## src/rtl/adc_model_pkg.sv

```systemverilog
// Shared constants, FSM state type and LFSR step for the ADC128S052 responder.
package adc_model_pkg;

  localparam int ADC_CHANNELS    = 8;
  localparam int ADC_BITS        = 12;
  localparam int ADDR_BITS       = 3;
  localparam int FRAME_BITS      = 16;
  localparam int ADDR_FIRST_EDGE = 2;

  typedef enum logic [1:0] {
    IDLE   = 2'd0,
    ACTIVE = 2'd1,
    DONE   = 2'd2
  } adc_model_state_t;

  localparam logic [15:0] LFSR_SEED = 16'hACE1;
  // Right-shifting Galois form of x^16 + x^14 + x^13 + x^11 + 1
  localparam logic [15:0] LFSR_TAPS = 16'hB400;

  function automatic logic [15:0] lfsr_next(input logic [15:0] v);
    if (v[0]) begin
      lfsr_next = (v >> 1) ^ LFSR_TAPS;
    end else begin
      lfsr_next = v >> 1;
    end
  endfunction

endpackage

```

## src/rtl/sync_edge_det.sv

```systemverilog
// Multi-flop synchronizer for an asynchronous level, with single-clk rise/fall pulses
// derived from the synchronized copy.
module sync_edge_det #(
  parameter int SYNC_STAGES = 2
) (
  input  logic clk,
  input  logic rst_n,
  input  logic i_async,
  output logic o_rise,
  output logic o_fall
);

  logic [SYNC_STAGES-1:0] r_sync;
  logic                   r_prev;
  logic                   w_sync;

  assign w_sync = r_sync[SYNC_STAGES-1];

  // synchronizer chain plus one delayed copy for edge detection
  always_ff @(posedge clk or negedge rst_n) begin
    if (!rst_n) begin
      r_sync <= {SYNC_STAGES{1'b0}};
      r_prev <= 1'b0;
    end else begin
      r_sync <= {r_sync[SYNC_STAGES-2:0], i_async};
      r_prev <= w_sync;
    end
  end

  assign o_rise = w_sync & ~r_prev;
  assign o_fall = ~w_sync & r_prev;

endmodule

```

## src/rtl/adc128s052_responder.sv

```systemverilog
// Slave-side ADC128S052 model: returns ch[conv_addr] over dout, captures the next address from din.
// Optional build macro ADC_MODEL_NOISE_EN perturbs the low NOISE_BITS of each loaded sample.
module adc128s052_responder
  import adc_model_pkg::*;
#(
  parameter int SYNC_STAGES = 2,
  parameter int NOISE_BITS  = 2
) (
  input  logic                             clk,
  input  logic                             rst_n,
  input  logic                             cs,
  input  logic                             sclk,
  input  logic                             din_bit,
  input  logic [ADC_CHANNELS*ADC_BITS-1:0] ch_data,
  output logic                             dout_bit,
  output logic                             frame_done,
  output logic                             frame_err,
  output logic [ADDR_BITS-1:0]             conv_addr,
  output logic [15:0]                      frame_cnt
);

  localparam logic [ADC_BITS-1:0] NOISE_MASK = ADC_BITS'((1 << NOISE_BITS) - 1);

  logic                   w_cs_rise;
  logic                   w_cs_fall;
  logic                   w_sclk_rise;
  logic                   w_sclk_fall;
  logic                   w_din;
  logic [ADC_BITS-1:0]    w_ch_sel;
  logic [ADC_BITS-1:0]    w_noise;
  logic [ADC_BITS-1:0]    w_load;

  logic [SYNC_STAGES-1:0] r_din_sync;
  adc_model_state_t       r_state;
  logic [4:0]             r_bit_cnt;
  // Holds result bits 14..0; bit 15 is always 0 and is driven directly at load
  logic [FRAME_BITS-2:0]  r_dout_sr;
  logic [ADDR_BITS-1:0]   r_addr_sr;
  logic                   r_dout_bit;
  logic                   r_frame_done;
  logic                   r_frame_err;
  logic [ADDR_BITS-1:0]   r_conv_addr;
  logic [15:0]            r_frame_cnt;

  sync_edge_det #(.SYNC_STAGES(SYNC_STAGES)) u_cs_sync (
    .clk    (clk),
    .rst_n  (rst_n),
    .i_async(cs),
    .o_rise (w_cs_rise),
    .o_fall (w_cs_fall)
  );

  sync_edge_det #(.SYNC_STAGES(SYNC_STAGES)) u_sclk_sync (
    .clk    (clk),
    .rst_n  (rst_n),
    .i_async(sclk),
    .o_rise (w_sclk_rise),
    .o_fall (w_sclk_fall)
  );

  // din only needs a level; same depth keeps it aligned with the sclk rise pulse
  always_ff @(posedge clk or negedge rst_n) begin
    if (!rst_n) begin
      r_din_sync <= {SYNC_STAGES{1'b0}};
    end else begin
      r_din_sync <= {r_din_sync[SYNC_STAGES-2:0], din_bit};
    end
  end

  assign w_din    = r_din_sync[SYNC_STAGES-1];
  assign w_ch_sel = ch_data[int'(r_conv_addr)*ADC_BITS +: ADC_BITS];

`ifdef ADC_MODEL_NOISE_EN
  logic [15:0] r_lfsr;

  // LFSR steps once per frame load
  always_ff @(posedge clk or negedge rst_n) begin
    if (!rst_n) begin
      r_lfsr <= LFSR_SEED;
    end else if ((r_state == IDLE) && w_cs_rise) begin
      r_lfsr <= lfsr_next(r_lfsr);
    end else begin
      r_lfsr <= r_lfsr;
    end
  end

  assign w_noise = r_lfsr[ADC_BITS-1:0];
`else
  assign w_noise = {ADC_BITS{1'b0}};
`endif

  assign w_load = w_ch_sel ^ (w_noise & NOISE_MASK);

  // Frame FSM: load on cs rise, count/sample on sclk rise, shift on sclk fall
  always_ff @(posedge clk or negedge rst_n) begin
    if (!rst_n) begin
      r_state      <= IDLE;
      r_bit_cnt    <= 5'd0;
      r_dout_sr    <= {(FRAME_BITS-1){1'b0}};
      r_addr_sr    <= {ADDR_BITS{1'b0}};
      r_dout_bit   <= 1'b0;
      r_frame_done <= 1'b0;
      r_frame_err  <= 1'b0;
      r_conv_addr  <= {ADDR_BITS{1'b0}};
      r_frame_cnt  <= 16'd0;
    end else begin
      r_frame_done <= 1'b0;
      r_frame_err  <= 1'b0;
      case (r_state)
        IDLE: begin
          r_dout_bit <= 1'b0;
          if (w_cs_rise) begin
            r_dout_sr <= {3'b000, w_load};
            r_bit_cnt <= 5'd0;
            r_state   <= ACTIVE;
          end else begin
            r_state <= IDLE;
          end
        end
        ACTIVE: begin
          if (w_sclk_rise && (r_bit_cnt == 5'(FRAME_BITS - 1))) begin
            // A cs fall in the same clk still completes the frame
            r_bit_cnt    <= 5'(FRAME_BITS);
            r_frame_done <= 1'b1;
            r_conv_addr  <= r_addr_sr;
            r_frame_cnt  <= r_frame_cnt + 16'd1;
            r_dout_bit   <= 1'b0;
            r_state      <= w_cs_fall ? IDLE : DONE;
          end else if (w_cs_fall) begin
            r_frame_err <= 1'b1;
            r_dout_bit  <= 1'b0;
            r_state     <= IDLE;
          end else if (w_sclk_rise) begin
            if (r_bit_cnt < 5'(FRAME_BITS)) begin
              r_bit_cnt <= r_bit_cnt + 5'd1;
            end else begin
              r_bit_cnt <= r_bit_cnt;
            end
            if ((r_bit_cnt >= 5'(ADDR_FIRST_EDGE)) &&
                (r_bit_cnt < 5'(ADDR_FIRST_EDGE + ADDR_BITS))) begin
              r_addr_sr <= {r_addr_sr[ADDR_BITS-2:0], w_din};
            end else begin
              r_addr_sr <= r_addr_sr;
            end
          end else if (w_sclk_fall) begin
            r_dout_bit <= r_dout_sr[FRAME_BITS-2];
            r_dout_sr  <= {r_dout_sr[FRAME_BITS-3:0], 1'b0};
          end else begin
            r_state <= ACTIVE;
          end
        end
        DONE: begin
          r_dout_bit <= 1'b0;
          if (w_cs_fall) begin
            r_state <= IDLE;
          end else begin
            r_state <= DONE;
          end
        end
        default: begin
          r_dout_bit <= 1'b0;
          r_state    <= IDLE;
        end
      endcase
    end
  end

  assign dout_bit   = r_dout_bit;
  assign frame_done = r_frame_done;
  assign frame_err  = r_frame_err;
  assign conv_addr  = r_conv_addr;
  assign frame_cnt  = r_frame_cnt;

endmodule

```

## config.mk

```make
export PLATFORM = asap7
export DESIGN_NAME = adc128s052_responder
export DESIGN_NICKNAME = d
export VERILOG_FILES = /design/src/rtl/adc_model_pkg.sv /design/src/rtl/sync_edge_det.sv /design/src/rtl/adc128s052_responder.sv
export SDC_FILE = /design/constraint.sdc
export NUM_CORES = 1
export LEC_CHECK = 0
export ABC_AREA = 1
export CAP_MARGIN = 10
export CORE_MARGIN = 1.2
export CORE_UTILIZATION = 70
export CORNER = BC
export CTS_BUF_LIST = BUFx8_ASAP7_75t_R
export CTS_CLUSTER_SIZE = 25
export DETAILED_ROUTE_END_ITERATION = 12
export DONT_BUFFER_PORTS = 1
export PLACE_DENSITY_LB_ADDON = 0.1
export SYNTH_ARGS = -nofsm -noshare
export SYNTH_HDL_FRONTEND = slang
export SYNTH_HIERARCHICAL = 1
export SYNTH_MINIMUM_KEEP_SIZE = 0
export SYNTH_SLANG_ARGS = --single-unit
```

## constraint.sdc

```tcl
# times in ps, capacitances in fF
create_clock -name clk -period 350 [get_ports clk]
set_clock_uncertainty 5 [all_clocks]
set_input_delay 17.5 -clock clk [delete_from_list [all_inputs] [get_ports clk]]
set_output_delay 17.5 -clock clk [all_outputs]
set_load 0.5 [all_outputs]
```

== Word level (Yosys, flattened, before mapping) ==
Index checks and enable logic that the tools add are counted.
Widths: inputs -> output; s select.

* Flip-flop bits (word level): 55
* Bits in latches: 0
* RAM bits: 0
* Memory bits (read-only): 0
* Input port bits: 101
* Output and inout bits: 22
* Word-level logic and storage cells: 84
* Memories: 0

* $add $sub $neg: 2
* Multiply operators: 1
* Divide/modulo/power cells: 0
* $lt $le $gt $ge: 3
* Equality and inequality tests: 14
* Shift operators: 1
* Muxes and demuxes: 29
* Bitwise operators: 10
* Reduce and logical (&&, ||, !) cells: 10

{| class="wikitable"
|+ Operator list
! kind !! count
|-
| $shiftx 96x8->12 || 1
|-
| $mux 15 || 5
|-
| $pmux 15 s2 || 1
|-
| $mux 5 || 5
|-
| $add 16x1->16 const B || 1
|-
| $mux 1 || 11
|-
| $mux 2 || 5
|-
| $pmux 5 s2 || 1
|-
| $reduce_and 5->1 || 2
|-
| $ne 3x3->1 const B || 3
|-
| $ne 2x2->1 const B || 3
|-
| $not 1->1 || 6
|-
| $pmux 2 s3 || 1
|-
| $reduce_and 2->1 || 3
|-
| $reduce_and 6->1 || 1
|-
| $add 5x1->5 const B || 1
|-
| $eq 5x4->1 const B || 1
|-
| $ge 5x2->1 const B || 1
|-
| $lt 5x3->1 const B || 1
|-
| $lt 5x5->1 const B || 1
|-
| $mul 3x2->5 const B || 1
|-
| $and 1x1->1 || 4
|-
| $ne 2x1->1 const B || 2
|-
| $ne 4x2->1 const B || 1
|-
| 7 further kinds || 8
|}

== Logic depth before layout (Yosys ltp) ==
* Word-level depth: 7
* Gate-level depth with buffers: 10
* Depth with buffers taken out: 10

== Hierarchy ==
Netlist, hierarchy kept.

{| class="wikitable"
|+ By module, submodules not included
! module !! times used !! cells each !! area each (um2) !! sequential area each (um2)
|-
| adc128s052_responder || 1 || 424 || 54.427 || 18.575
|-
| sync_edge_det || 2 || 9 || 1.604 || 1.137
|}

== Worst setup path after synthesis ==
Ideal clock, no wire load.

* Path type: reg-to-reg
* Start: reg u_sclk_sync.r_prev
* End: reg r_frame_cnt[10], in the netlist frame_cnt[10]
* Setup time: 14.7 ps
* Arrival time: 192.8 ps
* Setup slack: 137.5 ps
* Cell stages (with the launch flop): 11
* Path buffers: 1
* Clock period less this slack: 212.5 ps
* Cells stage by stage: DFFASRHQNx1 > INVx2 > NOR2x1 > NAND2x2 > INVx1 > NAND2x2 > NOR2x2 > BUFx12f > NAND3x2 > NOR2x2 > XOR2x2

* Word-level cells in the longest chain between the ends: 4

{| class="wikitable"
|+ RTL lines
! element !! line !! RTL
|-
| start, declared || sync_edge_det.sv:14 || <nowiki>logic r_prev;</nowiki>
|-
| start signal, assigned || sync_edge_det.sv:26 || <nowiki>r_prev <= w_sync;</nowiki>
|-
| $not 1->1 || sync_edge_det.sv:30 || <nowiki>assign o_rise = w_sync & ~r_prev;</nowiki>
|-
| $and 1x1->1 || sync_edge_det.sv:30 ||
|-
| net w_sclk_rise || adc128s052_responder.sv:26 || <nowiki>logic w_sclk_rise;</nowiki>
|-
| $logic_and 1x1->1 || adc128s052_responder.sv:121 || <nowiki>if (w_sclk_rise && (r_bit_cnt == 5'(FRAME_BITS - 1))) begin</nowiki>
|-
| $reduce_and 2->1 (no source line) || - ||
|-
| end signal, assigned || adc128s052_responder.sv:126 || <nowiki>r_frame_cnt <= r_frame_cnt + 16'd1;</nowiki>
|-
| end, declared || adc128s052_responder.sv:43 || <nowiki>logic [15:0] r_frame_cnt;</nowiki>
|}

The timed path passes the listed nets, and every way through them passes these cells.
A chain may end at the register's enable or synchronous reset.

== Worst setup path in the final report ==
* Start: reg u_cs_sync.r_prev
* End: reg r_dout_sr[5]

* Word-level cells in the longest chain between the ends: 4
* Elaborated cells between the ends (all ways): 6
* Those cells by class: 2 x eq/ne; 3 x bitwise; 1 x reduce/logical

{| class="wikitable"
|+ RTL lines
! element !! line !! RTL
|-
| start, declared || sync_edge_det.sv:14 ||
|-
| start signal, assigned || sync_edge_det.sv:26 ||
|-
| $not 1->1 || sync_edge_det.sv:30 ||
|-
| $and 1x1->1 || sync_edge_det.sv:30 ||
|-
| net w_cs_rise || adc128s052_responder.sv:24 || <nowiki>logic w_cs_rise;</nowiki>
|-
| $ne 2x1->1 (no source line) || - ||
|-
| $reduce_and 6->1 (no source line) || - ||
|-
| end signal, assigned || adc128s052_responder.sv:99 || <nowiki>r_dout_sr <= {(FRAME_BITS-1){1'b0}};</nowiki>
|-
| end signal, assigned || adc128s052_responder.sv:113 || <nowiki>r_dout_sr <= {3'b000, w_load};</nowiki>
|-
| end signal, assigned || adc128s052_responder.sv:147 || <nowiki>r_dout_sr <= {r_dout_sr[FRAME_BITS-3:0], 1'b0};</nowiki>
|-
| end, declared || adc128s052_responder.sv:37 || <nowiki>logic [FRAME_BITS-2:0] r_dout_sr;</nowiki>
|}

The timed path passes the listed nets, and every way through them passes these cells.

==> impl_metrics.py <==
metrics = {
    "worst_setup_path": {
        "crit_end": "r_dout_sr[5]$_DFFE_PN0P_",
        "cp_max_fo": 17,
        "r2r_slack_ps": 80,
        "cp-start-kind": "flip-flop",
        "critPathRequiredTime_ps": 369,
        "cp-startpoint": "u_cs_sync/r_prev$_DFF_PN0_",
        "slowest_stage": "DFFASRHQNx1",
        "endpoint_kind": "flip-flop",
        "path_class": "flip-flop to flip-flop",
        "path_cells": "INVx2 > NOR2x1 > AND3x1 > BUFx3 > INVx2 > NAND2x2 > NOR2x1 > OAI22x1 > BUFx2",
        "r2r-end": "r_dout_sr[5]$_DFFE_PN0P_",
        "critPathArrivalTime_ps": 289,
        "reg2reg_depth": 9,
        "worstReg2RegStart": "u_cs_sync/r_prev$_DFF_PN0_",
        "slowest_delay_ps": 52,
    },
    "clock_network": {
        "cts-root-buf": "BUFx8",
        "tritoncts": "built",
        "cts.repair.resized": 0,
        "cts_buffers": 5,
        "cts.clk_slew.worst_paths_ps": 15,
        "postCtsSetupBuffers": 0,
        "cts.path.max_buffers": 2,
        "h-tree-depth": 2,
        "cts_hold_buf": 37,
        "clk_latency_ps": 38,
        "cts.sinks": 55,
    },
    "sta": {
        "fin_tns_setup_ps": 0,
        "finalMaxSlewViolations": 0,
        "fin_crit_sh": 0.771,
        "rsz0062_at_grt": "false",
        "worstMarginPinSlew_ps": 191,
        "setup_viol": 0,
        "max_freq_mhz": 3710,
        "finalHoldViolCount": 0,
        "min_period_ps": 270,
        "max_slew_margin": 0.402,
    },
    "power_and_ir_drop": {
        "switching_power_mw": 0.209,
        "leakagePower_nw": 35.4,
        "comb_power_share": 0.329,
        "power_frac_clock": 0.238,
        "swShare": 0.355,
        "max-vdd-ir-drop_mv": 3.06,
        "p_per_area_mw_per_mm2": 9210,
        "p_seq_frac": 0.433,
        "p_int_mw": 0.380,
    },
    "route": {
        "drt-initial-drc-count": 45,
        "drtAntennaViolNets": 0,
        "wl_m4_microns": 166,
        "routedWlPerCell_microns": 2.00,
        "drtPass1Iterations": 4,
        "m3_length_microns": 558,
        "wl_m2_microns": 374,
        "finalWirelength_mm": 1.17,
        "num_vias": 4108,
        "avgViaCountPerCell": 7.02,
        "drc": 0,
    },
    "final_layout": {
        "layout.nets": 620,
        "num_antenna_cells": 0,
        "stdcell_count": 585,
        "drive_gt1_frac": 0.360,
        "final_common_cell": "OA21x2",
        "area_growth_pct": 11.1,
        "mostFrequentLayoutCells": "OA21x2 (79), DFFASRHQNx1 (55), TIEHIx1 (55), INVx1 (51), NOR2x1 (51)",
    },
    "synthesis": {
        "synth_seq_area_share": 0.362,
        "synth_warnings": 34,
        "synth-seq-cells": 55,
        "syn_inst": 442,
        "synth_cell_types": 28,
        "syn-cell-area_sq_um": 57.6,
        "synth.avg_cell_area_sq_um": 0.130,
    },
    "placement": {
        "dp_cells": 541,
        "globalplace.congestion": 0.581,
        "port_buffers": 0,
        "dp_hpwl_microns": 907,
    },
    "floorplanning": {
        "die_h_microns": 11.5,
        "coreArea_sq_um": 80.4,
        "die_x_microns": 11.5,
        "ios": 123,
        "start_util": 0.717,
        "die-area_sq_um": 132,
        "placementRows": 33,
    },
    "hold_path": {
        "hold_path.class": "primary input to flip-flop",
    },
    "global_route": {
        "grt_use_total": 0.109,
        "overflow": 0,
        "grt_max_degree": 56,
        "grt_pass1_vias": 3899,
        "grt_pass1_wl_mm": 1.93,
    },
    "outcome": {
        "outcome": "finished clean",
    },
    "flow_run": {
        "maxCapViolCount": 0,
    },
}
worst max-delay path, delay by kind of cell (launching register included):
| kind | cells | cell delay (ps) |
|---|---|---|
| and+or+nand+nor | 4 | 96 |
| DFF | 1 | 52 |
| AOI/OAI and AO/OA | 1 | 14 |
| buffers and inverters | 4 | 87 |
layout make-up:
type | count | area, sq um
flip-flops and latches | 55 | 20.8
inverters | 58 | 2.71
clock buffers | 5 | 0.875
clock inverters | 2 | 0.117
fillers | 399 | 16.3
multi-input cells | 302 | 32.0
well taps | 66 | 1.92
repair buffers | 42 | 3.19
tie cells | 55 | 2.41
per-layer routing:
layer  global-route usage  share of wire  vias up
M7                      0              0        -
M6                      0              0        0
M5                 0.0414          0.061        0
M4                 0.0326           0.14       71
M3                  0.217           0.48      352
M2                  0.245           0.32     2138
M1                      -              -     1547
registers in the layout, indices dropped and copies added (netlist names), 3 cells and up:
signal     cells
r_bit_cnt      5
conv_addr      3
r_dout_sr     15
frame_cnt     16
r_addr_sr      3
logic make-up (layout without fill, tap and decap cells):
logic type / Yosys count / count (layout) / synth area share
AOI/OAI and AO/OA: 162 / 162 / 0.306
buffers and inverters: 82 / 107 / 0.0815
xor gates and xnor gates: 11 / 11 / 0.0306
DFF: 55 / 55 / 0.362
other: 3 / 55 / 0.00228
and+or+nand+nor: 129 / 129 / 0.218
power groups by stage:
stage / Combinational, mW / Clock (mW) / Sequential [mW]
final: 0.194 / 0.141 / 0.255
after global routing: 0.203 / 0.147 / 0.257
after CTS: 0.192 / 0.143 / 0.255
after detailed placement: 0.162 / 0 / 0.259
after global placement: 0.159 / 0 / 0.259
after floorplan: 0.152 / 0 / 0.255
synth_stat cells (all sizes together):
cell	instances	area, sq um
AND2	7	0.612
AND3	14	1.22
AND4	1	0.102
AO21	30	2.62
AO22	1	0.131
AOI21	7	0.816
AOI211	1	0.175
AOI22	10	1.46
BUF	24	1.98
DFFASRHQN	55	20.8
INV	58	2.71
NAND2	20	1.98
NAND3	6	1.09
NOR2	58	5.48
NOR3	1	0.160
OA21	79	8.06
OAI21	21	2.45
OAI22	13	1.90
OR2	22	1.92
TIEHI	3	0.131
XOR2	11	1.76
metrics by stage:
| step | setup WS, ps | hold WS (ps) | instance area (sq um) | utilization | power, mW |
|---|---|---|---|---|---|
| after global placement | 102 | -2.69 | 60.3 | 0.751 | 0.418 |
| after floorplan | 138 | -4.40 | 59.9 | - | 0.408 |
| after CTS | 82.1 | 4.72 | 64.0 | 0.797 | 0.590 |
| final | 80.3 | 4.63 | 64.0 | 0.797 | 0.590 |
| after detailed placement | 98.2 | -3.04 | 60.3 | 0.751 | 0.422 |
| after global routing | 70.1 | 4.75 | 64.0 | 0.797 | 0.608 |
worst min-delay path by stage:
stage | start | to | slack, ps | cells past startpoint
2_1_floorplan | rst_n | conv_addr[0]$_DFFE_PN0P_ | -4 | 0
3_5_place_dp | rst_n | r_dout_sr[10]$_DFFE_PN0P_ | -3 | 0
4_1_cts | ch_data[35] | r_dout_sr[11]$_DFFE_PN0P_ | 5 | 5
6_report | ch_data[35] | r_dout_sr[11]$_DFFE_PN0P_ | 5 | 5
5_1_grt | ch_data[30] | r_dout_sr[6]$_DFFE_PN0P_ | 5 | 4
3_3_place_gp | rst_n | r_dout_sr[10]$_DFFE_PN0P_ | -3 | 0
(Power assumes the default switching activity.)
